===== src/rtl/audio_record_controller.sv =====
// Record/playback sequencer between command pulses, PDM deserializer, sample RAM and serializer.
// Define LOOP_PLAYBACK_EN to make playback wrap to the first sample instead of stopping.
module audio_record_controller #(
  parameter int ADDR_W = 17,
  parameter int DATA_W = 16
) (
  input  logic              clock_i,
  input  logic              reset_i,
  input  logic              record_start_i,
  input  logic              play_start_i,
  input  logic              stop_i,
  output logic              des_enable_o,
  input  logic              des_done_i,
  input  logic [DATA_W-1:0] des_data_i,
  output logic              mem_we_o,
  output logic [ADDR_W-1:0] mem_addr_o,
  output logic [DATA_W-1:0] mem_wdata_o,
  input  logic [DATA_W-1:0] mem_rdata_i,
  output logic              ser_enable_o,
  output logic [DATA_W-1:0] ser_data_o,
  input  logic              ser_done_i,
  output logic [1:0]        state_o,
  output logic [ADDR_W:0]   rec_len_o
);

  typedef enum logic [1:0] {
    ST_IDLE       = 2'd0,
    ST_RECORD     = 2'd1,
    ST_PLAY_FETCH = 2'd2,
    ST_PLAY_WAIT  = 2'd3
  } state_t;

  localparam logic [ADDR_W:0] FULL_LEN = {1'b1, {ADDR_W{1'b0}}};

  state_t              state_q, state_d;
  logic [ADDR_W-1:0]   wr_ptr_q, wr_ptr_d;
  logic [ADDR_W:0]     rd_ptr_q, rd_ptr_d;
  logic [ADDR_W:0]     rec_len_q, rec_len_d;
  logic                we_q, we_d;
  logic [ADDR_W-1:0]   waddr_q, waddr_d;
  logic [DATA_W-1:0]   wdata_q, wdata_d;
  logic                drain_q, drain_d;
  logic                fetch_ph_q, fetch_ph_d;
  logic [DATA_W-1:0]   ser_data_q, ser_data_d;
  logic                full;
  logic                accept;

  assign full   = (rec_len_q == FULL_LEN);
  // drain_q: stop arrived with a sample; stay in RECORD one more cycle so its write lands there
  assign accept = (state_q == ST_RECORD) && des_done_i && !full && !drain_q;

  always_ff @(posedge clock_i or posedge reset_i) begin
    if (reset_i) begin
      state_q    <= ST_IDLE;
      wr_ptr_q   <= '0;
      rd_ptr_q   <= '0;
      rec_len_q  <= '0;
      we_q       <= 1'b0;
      waddr_q    <= '0;
      wdata_q    <= '0;
      drain_q    <= 1'b0;
      fetch_ph_q <= 1'b0;
      ser_data_q <= '0;
    end else begin
      state_q    <= state_d;
      wr_ptr_q   <= wr_ptr_d;
      rd_ptr_q   <= rd_ptr_d;
      rec_len_q  <= rec_len_d;
      we_q       <= we_d;
      waddr_q    <= waddr_d;
      wdata_q    <= wdata_d;
      drain_q    <= drain_d;
      fetch_ph_q <= fetch_ph_d;
      ser_data_q <= ser_data_d;
    end
  end

  always_comb begin
    state_d    = state_q;
    wr_ptr_d   = wr_ptr_q;
    rd_ptr_d   = rd_ptr_q;
    rec_len_d  = rec_len_q;
    we_d       = 1'b0;
    waddr_d    = waddr_q;
    wdata_d    = wdata_q;
    drain_d    = 1'b0;
    fetch_ph_d = 1'b0;
    ser_data_d = ser_data_q;

    if (accept) begin
      we_d      = 1'b1;
      waddr_d   = wr_ptr_q;
      wdata_d   = des_data_i;
      wr_ptr_d  = wr_ptr_q + 1'b1;
      rec_len_d = rec_len_q + 1'b1;
    end

    case (state_q)
      ST_IDLE: begin
        ser_data_d = '0;
        if (record_start_i) begin
          state_d   = ST_RECORD;
          wr_ptr_d  = '0;
          rec_len_d = '0;
        end else if (play_start_i && (rec_len_q != '0)) begin
          state_d  = ST_PLAY_FETCH;
          rd_ptr_d = '0;
        end
      end
      ST_RECORD: begin
        // full becomes true on the cycle the final write is presented, so leaving here is safe
        if (full || drain_q) begin
          state_d = ST_IDLE;
        end else if (stop_i) begin
          if (accept) drain_d = 1'b1;
          else        state_d = ST_IDLE;
        end
      end
      ST_PLAY_FETCH: begin
        if (stop_i) begin
          state_d    = ST_IDLE;
          ser_data_d = '0;
        end else if (!fetch_ph_q) begin
          fetch_ph_d = 1'b1;
        end else begin
          ser_data_d = mem_rdata_i;
          rd_ptr_d   = rd_ptr_q + 1'b1;
          state_d    = ST_PLAY_WAIT;
        end
      end
      ST_PLAY_WAIT: begin
        if (stop_i) begin
          state_d    = ST_IDLE;
          ser_data_d = '0;
        end else if (ser_done_i) begin
          if (rd_ptr_q == rec_len_q) begin
`ifdef LOOP_PLAYBACK_EN
            rd_ptr_d = '0;
            state_d  = ST_PLAY_FETCH;
`else
            state_d    = ST_IDLE;
            ser_data_d = '0;
`endif
          end else begin
            state_d = ST_PLAY_FETCH;
          end
        end
      end
      default: state_d = ST_IDLE;
    endcase
  end

  assign des_enable_o = (state_q == ST_RECORD) && !full && !drain_q;
  assign mem_we_o     = we_q;
  assign mem_addr_o   = (state_q == ST_PLAY_FETCH) ? rd_ptr_q[ADDR_W-1:0] :
                        (we_q ? waddr_q : '0);
  assign mem_wdata_o  = we_q ? wdata_q : '0;
  assign ser_enable_o = state_q[1];
  assign ser_data_o   = ser_data_q;
  assign state_o      = state_q;
  assign rec_len_o    = rec_len_q;

endmodule


===== config.mk =====
export PLATFORM = ihp-sg13g2
export DESIGN_NAME = audio_record_controller
export DESIGN_NICKNAME = d
export VERILOG_FILES = /design/src/rtl/audio_record_controller.sv
export SDC_FILE = /design/constraint.sdc
export NUM_CORES = 1
export LEC_CHECK = 0
export BUFFER_PORTS_ARGS = -buffer_cell sg13g2_buf_4
export CAP_MARGIN = 25
export CORE_ASPECT_RATIO = 1.1
export CORE_MARGIN = 24
export CORE_UTILIZATION = 50
export CTS_CLUSTER_DIAMETER = 60
export DETAILED_ROUTE_END_ITERATION = 10
export HOLD_SLACK_MARGIN = 0.1
export PLACE_DENSITY = 0.7
export SLEW_MARGIN = 5
export SYNTH_ARGS = -nofsm -noshare
export SYNTH_HDL_FRONTEND = slang
export SYNTH_SLANG_ARGS = --single-unit

===== constraint.sdc =====
create_clock -name clock_i -period 5.1 [get_ports clock_i]
set_clock_uncertainty 0.15 [all_clocks]
set_input_delay 1.02 -clock clock_i [delete_from_list [all_inputs] [get_ports clock_i]]
set_output_delay 1.02 -clock clock_i [all_outputs]
set_load 0.01 [all_outputs]

==> reports/metrics.yaml, run 1 <==
logic_synthesis:
  ys_seq_area_share_pct: 50.6
  synth.avg_cell_area_um2: 18.1
  syn_inst: 573
  ys_ff_latch: 107
  synth.distinct_cells: 32
  synthFlopType: "dfrbpq_1"
  syn_nets: 612
  yosysWarnings: 1
  synth_area_mm2: 0.0104
sta:
  tightest_slew_ns: 0.380
  fin_crit_ns: 2.78
  slew_viol_final: 0
  finalSetupViolCount: 0
  hold_viol: 0
  drv_fanout: 1
  finalCritPeriodShare_pct: 54.6
  setup_ws_ns: 2.32
  setup_tns_ns: 0
  maxSlewHeadroom_pct: 84.8
  rsz0062_at_grt: "no"
  fmax_mhz: 359
run:
  cap_violations: 0
die:
  rows: 39
  ios: 111
  die_w_um: 185
  die_h_um: 199
  tap-cell-count: 0
  die_area_mm2: 0.0369
  start_util_pct: 51.4
  core_area_mm2: 0.0202
grt:
  grt_usage_pct: 7.85
  grt_pass1_wl_um: 32600
  grt_max_degree: 17
  grt_pass1_vias: 4569
  overflow: 0
  grt_antenna_before_repair: 0
routing:
  routed_wl_um: 21200
  ant_nets: 0
  post-route-drc-count: 0
  firstDrtPassIters: 4
  vias: 4439
  dr_wl_metal3_um: 8250
  wl_metal4_um: 409
  post_drt_via_cell_ratio: 6.28
  drtIter0Drc: 240
  wl_per_cell_um: 29.9
  wl_metal2_um: 12500
clock_network:
  cts_tree: "done"
  clock_path_buffers: 2
  cts_resized: 0
  h-tree-depth: 4
  clkLatencyLatePin_ns: 0.30
  numCtsBuffers: 17
  path_clk_slew_ns: 0.03
  cts.hold.buffers_added: 0
  cts_setup_buffers: 0
  cts_root_buf: "buf_8"
  cts_sinks: 107
setup_path:
  critical_path.endpoint_type: "output port"
  r2r_slack_ns: 2.68
  crit_fanout: 8
  path_class: "reg2out"
  crit_top_cell: "buf_1"
  crit_chain: "nand2b_1 -> buf_1 -> buf_1 -> buf_1 -> buf_1 -> nand3_1 -> o21ai_1 -> buf_4"
  arrival_ns: 1.61
  slowest_stage: "dfrbpq_1"
  critPathRequiredTime_ns: 3.93
  cpPeakStageDelay_ns: 0.21
  critPathLaunchType: "flip-flop"
placed_design:
  port_buffers: 110
  dp_slack_ns: 2.41
  gp_congestion: 0.546
  dp_hpwl_um: 17100
finish:
  drive_gt1_share_pct: 18.7
  layout.nets: 743
  area_growth_pct: 20.3
  antennaDiodeCount: 0
  finish.utilization_pct: 61.8
power:
  p_sw_uw: 594
  p_leak_nw: 575
  p_comb_share_pct: 21.0
  switching_share_pct: 22.1
  seqPwrFrac_pct: 52.4
  power.density_mw_per_mm2: 216
  total_power_mw: 2.69
  p_int_mw: 2.09
  vdd_ir_drop_max_mv: 1.91
  pwr-share-clk_pct: 26.6
hold_path:
  hold_path.class: "reg2reg"
run_status:
  status: "finished, violations left"
  violations: "fanout limit"
Yosys cell counts (2+ instances only):
cell | number | area (um2)
nand4_1 | 27 | 294
o21ai_1 | 53 | 481
buf_1 | 18 | 131
and2_1 | 48 | 435
nand2_1 | 20 | 145
nor3_1 | 6 | 54.4
nor4_2 | 3 | 65.3
buf_8 | 13 | 307
and4_1 | 7 | 102
xnor2_1 | 21 | 305
dfrbpq_1 | 107 | 5240
nor2b_1 | 3 | 27.2
mux2_1 | 50 | 907
buf_4 | 6 | 87.1
a21oi_1 | 9 | 81.6
buf_2 | 15 | 136
nor4_1 | 3 | 32.7
or3_1 | 2 | 25.4
nand3_1 | 43 | 390
a22oi_1 | 3 | 32.5
inv_1 | 23 | 125
nand2b_1 | 9 | 81.6
nor2_1 | 44 | 319
xor2_1 | 24 | 348
and3_1 | 9 | 114
critical path, delay by kind of cell (launching register included):
family                 cells  cell delay [ns]
buffers and inverters      5             0.81
AO/OA/AOI/OAI              1             0.07
flip-flops                 1             0.21
AND/OR/NAND/NOR            2             0.23
worst paths after layout:
check / startpoint / to / cells after the start
max in group asynchronous: reset_i / rec_len_o[7]$_DFF_PP0_ / 6
worst max-delay path: state_o[0]$_DFFE_PP0P_ / mem_addr_o[6] / 8
worst min-delay path: fetch_ph_q$_DFF_PP0_ / fetch_ph_q$_DFF_PP0_ / 1
worst max register to register: rec_len_o[9]$_DFF_PP0_ / wdata_q[12]$_DFFE_PP0P_ / 9
worst min register to register: fetch_ph_q$_DFF_PP0_ / fetch_ph_q$_DFF_PP0_ / 1
min in group asynchronous: reset_i / rec_len_o[3]$_DFF_PP0_ / 3
logic make-up (layout without fill, tap and decap cells):
family / count (synthesis) / count (layout) / synth area share, %
and+or+nand+nor: 228 / 228 / 20.6
DFF: 107 / 107 / 50.6
buffers and inverters: 75 / 209 / 7.58
AOI/OAI and AO/OA: 68 / 68 / 6.15
muxes: 50 / 50 / 8.76
xor gates and xnor gates: 45 / 45 / 6.31
routing by layer:
| layer | GRT usage, % | part of all wire [%] |
|---|---|---|
| Metal2 | 21.6 | 59 |
| Metal3 | 11.0 | 39 |
| Metal4 | 0 | 1.9 |
| Metal5 | 0 | 0 |
layout make-up:
type	instances	area, um2
repair buffers	164	1990
fillers	1007	7700
multi-input cells	391	4330
clock inverters	5	27.2
flip-flops and latches	107	5240
clock buffers	17	749
inverters	23	125
through the flow:
stage / cells / hold slack (ns) / cell area (um2)
after global routing: 707 / 0.154 / 12500
after global placement: 685 / 0.128 / 11700
after floorplan: 573 / 0.0984 / 10400
after CTS: 707 / 0.143 / 12500
final: 707 / 0.151 / 12500
after detailed placement: 685 / 0.131 / 11700
registers in the layout, indices dropped and copies added (netlist names):
register and cells:
wdata_q 16, fetch_ph_q 1, drain_q 1, state_o 2
rec_len_o 18, waddr_q 17, rd_ptr_q 18, mem_we_o 1
wr_ptr_q 17, ser_data_o 16
power groups by stage:
stage	registers [mW]	logic (mW)	clock network [mW]
2_1_floorplan	1.40	0.408	0
5_1_grt	1.42	0.618	0.753
3_5_place_dp	1.42	0.569	0
6_report	1.41	0.564	0.715
3_3_place_gp	1.42	0.559	0
4_1_cts	1.41	0.571	0.725
layout by cell type, fill, tap and decap left out, drive strengths merged:
| cell type | synthesis | final |
|---|---|---|
| buf | 52 | 181 |
| dfrbpq | 107 | 107 |
| o21ai | 53 | 53 |
| mux2 | 50 | 50 |
| and2 | 48 | 48 |
| nor2 | 45 | 45 |
| nand3 | 43 | 43 |
| inv | 23 | 28 |
| nand4 | 27 | 27 |
| xor2 | 24 | 24 |
| xnor2 | 21 | 21 |
| nand2 | 20 | 20 |
| a21oi | 10 | 10 |
| nand2b | 9 | 9 |
| and3 | 9 | 9 |
| and4 | 7 | 7 |
| nor3 | 6 | 6 |
| nor4 | 6 | 6 |
| nor2b | 3 | 3 |
| a22oi | 3 | 3 |
| or3 | 2 | 2 |
| or4 | 1 | 1 |
| or2 | 1 | 1 |
| a21o | 1 | 1 |
| nand3b | 1 | 1 |
| a221oi | 1 | 1 |
Note: power is estimated with default switching activity, not from simulation.
==> inputs of run 2 (changes only) <==
==> constraint.sdc (replaced) <==
create_clock -name clock_i -period 2.7 [get_ports clock_i]
set_clock_uncertainty 0.15 [all_clocks]
set_input_delay 0.54 -clock clock_i [delete_from_list [all_inputs] [get_ports clock_i]]
set_output_delay 0.54 -clock clock_i [all_outputs]
set_load 0.01 [all_outputs]
==> run 2 against run 1 <==
Compared with the run above:
- power is 88% higher
- the run still ends with fanout limit unresolved
- global-route usage is 0.13 points lower
- critical endpoint is now mem_addr_o[2]
- largest cell class unchanged
- clock power is 86% higher
- sequential power is 89% higher
- combinational power is 90% higher
==> reports/metrics.yaml, run 2 (same netlist as run 1, synthesis figures left out) <==
die:
  die_w_um: 185  # unchanged
  rows: 39  # unchanged
  start_util_pct: 51.4  # unchanged
  ios: 111  # unchanged
  tap-cell-count: 0  # unchanged
  die_area_mm2: 0.0369  # unchanged
  core_area_mm2: 0.0202  # unchanged
  die_h_um: 199  # unchanged
power:
  p_comb_share_pct: 21.0  # about the same
  p_sw_mw: 1.10  # was 594 uW
  pwr-share-clk_pct: 26.3  # was 26.6%
  p_int_mw: 3.96  # was 2.09 mW
  seqPwrFrac_pct: 52.7  # was 52.4%
  switching_share_pct: 21.8  # was 22.1%
  vdd_ir_drop_max_mv: 9.49  # was 1.91 mV
  power.density_mw_per_mm2: 405  # was 216 mW/mm2
  p_leak_nw: 568  # was 575 nW
setup_path:
  path_class: "reg2out"  # unchanged
  arrival_ns: 1.41  # was 1.61 ns
  critical_path.endpoint_type: "output port"  # unchanged
  r2r_cells: 8  # was 9
  critPathRequiredTime_ns: 2.01  # was 3.93 ns
  crit_fanout: 8  # unchanged
  critPathLaunchType: "flip-flop"  # unchanged
clock_network:
  cts_root_buf: "buf_8"  # unchanged
  clock_path_buffers: 2  # unchanged
  h-tree-depth: 4  # unchanged
  clkLatencyLatePin_ns: 0.29  # was 0.30 ns
  cts_resized: 0  # unchanged
  cts_sinks: 107  # unchanged
  cts_setup_buffers: 0  # unchanged
  numCtsBuffers: 17  # unchanged
  cts.hold.buffers_added: 0  # unchanged
  cts_tree: "done"  # unchanged
  path_clk_slew_ns: 0.03  # about the same
sta:
  finalSetupViolCount: 0  # unchanged
  maxSlewHeadroom_pct: 83.7  # was 84.8%
  finalCritPeriodShare_pct: 77.7
  hold_viol: 0  # unchanged
  setup_tns_ns: 0  # unchanged
  fmax_mhz: 477
  slew_viol_final: 0  # unchanged
  worst_hold_slack_ns: 0.135  # was 0.151 ns
  drv_fanout: 1  # unchanged
  tightest_slew_ns: 0.409  # was 0.380 ns
  fin_crit_ns: 2.10
  rsz0062_at_grt: "no"  # unchanged
routing:
  post-route-drc-count: 0  # unchanged
  wl_per_cell_um: 29.3  # was 29.9 um
  routed_wl_um: 20800  # was 21,200 um
  vias: 4372  # was 4,439
  post_drt_via_cell_ratio: 6.17  # was 6.28
  firstDrtPassIters: 4  # unchanged
  ant_nets: 0  # unchanged
  drtIter0Drc: 258  # was 240
finish:
  area_growth_pct: 20.6  # was 20.3%
  final_common_cell: "buf_4"  # unchanged
  drive_gt1_share_pct: 19.3  # was 18.7%
  finish.utilization_pct: 61.9  # was 61.8%
  antennaDiodeCount: 0  # unchanged
  layout_common_cells: "111 x buf_4, 107 x dfrbpq_1, 53 x o21ai_1, 52 x buf_1, 50 x mux2_1"  # was 110 x buf_4, 107 x dfrbpq_1, 54 x buf_1, 53 x o21ai_1, 50 x mux2_1
  layout.nets: 745  # was 743
  fill_cells: 1040  # was 1,007
  multi_input_area_mm2: 0.00433  # unchanged
  ff_latch_area_mm2: 0.00524  # unchanged
hold_path:
  hold_path.class: "reg2reg"  # unchanged
  min_path_cells: 1  # unchanged
run_status:
  status: "finished, violations left"  # unchanged
  violations: "fanout limit"  # unchanged
grt:
  grt_antenna_before_repair: 0  # unchanged
  grt_max_degree: 17  # unchanged
  overflow: 0  # unchanged
  grt_pass1_vias: 4505  # was 4,569
  grt_usage_pct: 7.72  # was 7.85%
  grt_pass1_wl_um: 32200  # was 32,600 um
placed_design:
  dp_hpwl_um: 17000  # was 17,100 um
  port_buffers: 110  # unchanged
  gp_congestion: 0.549  # was 0.546
run:
  cap_violations: 0  # unchanged
## run 2: worst paths after layout
check	from	to	slack (ns)
setup / recovery	state_o[0]$_DFFE_PP0P_	mem_addr_o[2]	0.60
setup reg to reg	rec_len_o[14]$_DFF_PP0_	wdata_q[13]$_DFFE_PP0P_	0.76
hold / removal	fetch_ph_q$_DFF_PP0_	fetch_ph_q$_DFF_PP0_	0.14
min in group asynchronous	reset_i	wr_ptr_q[16]$_DFF_PP0_	0.35
hold reg to reg	fetch_ph_q$_DFF_PP0_	fetch_ph_q$_DFF_PP0_	0.14
max in group asynchronous	reset_i	rd_ptr_q[9]$_DFFE_PP0P_	1.38
## run 2: cell type report
type / count / share of cell area, %
sequential: 107 / 42.0
timing repair buffer: 166 / 16.1
clock inverter: 5 / 0.218
clock buffer: 17 / 6.00
inverter: 23 / 1.02
multi-input combinational: 391 / 34.7
## run 2: metal layers
layer,wire (um),global-route usage (%),up-vias
Metal1,-,-,2312
Metal2,12300,21.4,1969
Metal4,574,0,0
Metal5,0,0,-
Metal3,7950,10.7,91
## run 2: stage by stage
step	cell area, um2	instances	total power [mW]	setup WS [ns]
after floorplan	10400	573	3.41	0.865
after detailed placement	11700	687	3.77	0.602
after global routing	12500	709	5.27	0.462
final	12500	709	5.06	0.602
after global placement	11700	687	3.73	0.697
after CTS	12500	709	5.11	0.574
## run 2: power groups by stage
| stage | combinational, mW | sequential, mW | clock, mW |
|---|---|---|---|
| 3_5_place_dp | 1.08 | 2.69 | 0 |
| 3_3_place_gp | 1.05 | 2.68 | 0 |
| 4_1_cts | 1.08 | 2.67 | 1.36 |
| 6_report | 1.07 | 2.67 | 1.33 |
| 5_1_grt | 1.16 | 2.69 | 1.41 |
| 2_1_floorplan | 0.771 | 2.64 | 0 |
## run 2: worst max-delay path, stage by stage, from the launching register on
cell and delay, ns:
dfrbpq_1 0.21, nand2b_1 0.15, buf_1 0.19, buf_1 0.19, nand3_1 0.16, o21ai_1 0.08
buf_4 0.13
==> inputs of run 3 (changes only) <==
--- a/config.mk
+++ b/config.mk
@@ -5,6 +5,7 @@
 export SDC_FILE = /design/constraint.sdc
 export NUM_CORES = 1
 export LEC_CHECK = 0
+export ABC_AREA = 1
 export BUFFER_PORTS_ARGS = -buffer_cell sg13g2_buf_4
 export CAP_MARGIN = 25
 export CORE_ASPECT_RATIO = 1.1
@@ -13,7 +14,7 @@
 export CTS_CLUSTER_DIAMETER = 60
 export DETAILED_ROUTE_END_ITERATION = 10
 export HOLD_SLACK_MARGIN = 0.1
-export PLACE_DENSITY = 0.7
+export PLACE_DENSITY = 0.71
 export SLEW_MARGIN = 5
 export SYNTH_ARGS = -nofsm -noshare
 export SYNTH_HDL_FRONTEND = slang
==> constraint.sdc (replaced) <==
create_clock -name clock_i -period 2.1 [get_ports clock_i]
set_clock_uncertainty 0.15 [all_clocks]
set_input_delay 0.42 -clock clock_i [delete_from_list [all_inputs] [get_ports clock_i]]
set_output_delay 0.42 -clock clock_i [all_outputs]
set_load 0.01 [all_outputs]
==> run 3 against run 2 <==
Compared with the run above:
- the run ends with fanout limit, setup timing unresolved
- sequential power increased by 27%
- register-to-register slack got worse by 0.83 ns
- worst setup slack got worse by 0.67 ns
- critical path depth increased by 9
- utilization increased by 6.1 points
- global-route usage increased by 0.33 points
- power increased by 26%
- clock power increased by 29%
==> reports/metrics.yaml, run 3 <==
logic_synthesis:
  synth.avg_cell_area_um2: 16.0  # was 18.1 um2
  yosys.area.top_type: "dfrbpq_1"  # unchanged
  yosysTopAreaCellShare_pct: 55.4  # was 50.6%
  ys_seq_area_share_pct: 55.4  # was 50.6%
  ys_ff_latch: 107  # unchanged
  synth.distinct_cells: 29  # was 32
  netlist_top_cells_area: "dfrbpq_1 55%, nor2_1 5.8%, inv_1 5.6%, nor3_1 5.0%, mux2_1 4.6%"  # was dfrbpq_1 51%, mux2_1 8.8%, o21ai_1 4.6%, and2_1 4.2%, nand3_1 3.8%
  syn_inst: 593  # was 573
  synth_area_mm2: 0.00947  # was 0.0104 mm2
  yosysWarnings: 1  # unchanged
  synth_most_common_cell: "dfrbpq_1"  # unchanged
  yosys-top-cells-count: "107 x dfrbpq_1, 98 x inv_1, 76 x nor2_1, 52 x nor3_1, 49 x nand2_1"  # was 107 x dfrbpq_1, 53 x o21ai_1, 50 x mux2_1, 48 x and2_1, 44 x nor2_1
  syn_nets: 632  # was 612
  synthFlopType: "dfrbpq_1"  # unchanged
clock_network:
  cts_root_buf: "buf_8"  # unchanged
  h-tree-depth: 4  # unchanged
  clkLatencyLatePin_ns: 0.30  # was 0.29 ns
  cts.hold.buffers_added: 0  # unchanged
  cts_sinks: 107  # unchanged
  clock_path_buffers: 2  # unchanged
  numCtsBuffers: 17  # unchanged
  cts_tree: "done"  # unchanged
  path_clk_slew_ns: 0.03  # about the same
finish:
  fin_cells: 799  # was 709
  layout_common_cells: "110 x buf_4, 102 x dfrbpq_1, 101 x inv_1, 92 x buf_1, 69 x nor2_1"  # was 111 x buf_4, 107 x dfrbpq_1, 53 x o21ai_1, 52 x buf_1, 50 x mux2_1
  final_common_cell: "buf_4"  # unchanged
  drive_gt1_share_pct: 23.3  # was 19.3%
  antennaDiodeCount: 0  # unchanged
  area_growth_pct: 31.8  # was 20.6%
  layout.nets: 835  # was 745
sta:
  slew_viol_final: 0  # unchanged
  worst_hold_slack_ns: 0.127  # was 0.135 ns
  finalCritPeriodShare_pct: 103
  hold_viol: 0  # unchanged
  finalSetupViolCount: 2  # was 0
  maxSlewHeadroom_pct: 89.3  # was 83.7%
  drv_fanout: 1  # unchanged
  tightest_slew_ns: 0.268  # was 0.409 ns
  setup_ws_ns: -0.0666  # was 0.602 ns
  fin_crit_ns: 2.17
  rsz0062_at_grt: "yes"  # was no
  fmax_mhz: 462
die:
  die_h_um: 192  # was 199 um
  core_area_mm2: 0.0183  # was 0.0202 mm2
  start_util_pct: 51.7  # was 51.4%
  ios: 111  # unchanged
  tap-cell-count: 0  # unchanged
  rows: 37  # was 39
  die_area_mm2: 0.0345  # was 0.0369 mm2
  die_w_um: 179  # was 185 um
routing:
  routed_wl_um: 20300  # was 20,800 um
  dr_wl_metal3_um: 9390  # was 7950 um
  post_drt_via_cell_ratio: 5.71  # was 6.17
  vias: 4564  # was 4,372
  routed.top_layer: "Metal4"  # unchanged
  wl_metal4_um: 359  # was 574 um
  firstDrtPassIters: 4  # unchanged
  drtIter0Drc: 238  # was 258
  wl_metal2_um: 10600  # was 12,300 um
  wl_per_cell_um: 25.4  # was 29.3 um
  post-route-drc-count: 0  # unchanged
  ant_nets: 0  # unchanged
power:
  p_leak_nw: 458  # was 568 nW
  total_power_mw: 6.40  # was 5.06 mW
  power.density_mw_per_mm2: 513  # was 405 mW/mm2
  vdd_ir_drop_max_mv: 5.70  # was 9.49 mV
hold_path:
  min_path_cells: 1  # unchanged
  hold_path.class: "reg2reg"  # unchanged
  whs_endpoint: "fetch_ph_q$_DFF_PP0_"  # unchanged
  hold_start: "fetch_ph_q$_DFF_PP0_"  # unchanged
run_status:
  violations: "fanout limit, setup timing"  # was fanout limit
  status: "finished, violations left"  # unchanged
grt:
  grt_pass1_vias: 4727  # was 4,505
  grt_max_degree: 17  # unchanged
  grt_usage_pct: 8.05  # was 7.72%
  grt_antenna_before_repair: 0  # unchanged
  grt_pass1_wl_um: 31600  # was 32,200 um
  overflow: 0  # unchanged
setup_path:
  crit_start: "rec_len_o[14]$_DFF_PP0_"  # was state_o[0]$_DFFE_PP0P_
  path_class: "reg2reg"  # was reg2out
  r2r_slack_ns: -0.07  # was 0.76 ns
  r2r_end: "rec_len_o[16]$_DFF_PP0_"  # was wdata_q[13]$_DFFE_PP0P_
  critPathRequiredTime_ns: 2.13  # was 2.01 ns
  critPathLaunchType: "flip-flop"  # unchanged
  critical_path.endpoint_type: "flip-flop"  # was output port
  arrival_ns: 2.19  # was 1.41 ns
  crit_fanout: 4  # was 8
  r2r_cells: 15  # was 8
  regToRegStartpoint: "rec_len_o[14]$_DFF_PP0_"  # unchanged
placed_design:
  placed_cells: 764  # was 687
  dp_hpwl_um: 16300  # was 17,000 um
  gp_congestion: 0.566  # was 0.549
  port_buffers: 110  # unchanged
run:
  cap_violations: 0  # unchanged
-- run 3: changes by cell type in the layout (fill, tap and decap cells not counted), moves of 22 or more --
cell,change
nand2_1,+24
inv_1,+74
nor3_1,+42
buf_1,+40
and2_1,-47
mux2_1,-26
nor2_1,+25
nand4_1,-22
-- run 3: final cells by class --
| cell class | count | area (um2) |
|---|---|---|
| Fill cell | 870 | 5850 |
| Clock buffer | 17 | 749 |
| Clock inverter | 5 | 27.2 |
| Inverter | 101 | 566 |
| Timing Repair Buffer | 208 | 2320 |
| Sequential cell | 107 | 5250 |
| Multi-Input combinational cell | 361 | 3560 |
-- run 3: power breakdown --
group          total [mW]  switching (mW)  internal [mW]
combinational        1.29           0.710          0.580
sequential           3.39           0.142           3.25
clock                1.72           0.568           1.15
total                6.40            1.42           4.98
-- run 3: how the worst max path moves through the flow --
stage	endpoint	cells after the start
after floorplan	rec_len_o[17]$_DFF_PP0_	13
after global placement	wr_ptr_q[16]$_DFF_PP0_	17
after detailed placement	rec_len_o[17]$_DFF_PP0_	12
after CTS	rec_len_o[17]$_DFF_PP0_	14
after global routing	rec_len_o[16]$_DFF_PP0_	15
final	rec_len_o[16]$_DFF_PP0_	15
-- run 3: critical path, cell delays in order, from the launching register on --
cell      delay [ns]
dfrbpq_1        0.19
nor2_1          0.05
nand2_2         0.04
nor2_2          0.04
nand3_1         0.06
nand4_1         0.17
nor3_2          0.13
nand4_1         0.16
nor3_2          0.16
nand3_1         0.14
nor3_2          0.14
nand3_1         0.18
nor3_2          0.19
buf_1           0.13
o21ai_1         0.07
nor2b_1         0.05
-- run 3: layer usage --
layer | vias to the layer above | global-route usage (%)
Metal1 | 2428 | -
Metal2 | 2071 | 19.9
Metal3 | 65 | 13.0
Metal4 | 0 | 0.105
Metal5 | - | 0
-- run 3: metrics by stage --
step           setup TNS [ns]  cell area [um2]  utilization, %  worst slack [ns]
2_1_floorplan               0             9470               -            0.0562
3_3_place_gp                0            11500            62.7            0.0628
3_5_place_dp                0            11500            62.7            0.0224
4_1_cts                     0            12300            66.9            0.0265
5_1_grt                 -1.09            12500            68.1            -0.206
6_report               -0.106            12500            68.1           -0.0666
-- run 3: logic make-up (layout without fill, tap and decap cells) --
group	Yosys count	count (layout)	synth area share [%]
muxes	24	24	4.60
xor gates and xnor gates	14	14	2.15
and+or+nand+nor	261	261	23.7
buffers and inverters	125	331	8.01
AOI/OAI and AO/OA	62	62	6.17
DFF	107	107	55.4
-- run 3: what timing repair did --
action | in CTS | in global routing
gates resized for setup | 3 | 25
setup buffers | 0 | 15
gates cloned | 0 | 0
hold endpoints to repair | 0 | 0
setup endpoints to repair | 8 | 22
pin swaps | 1 | 15
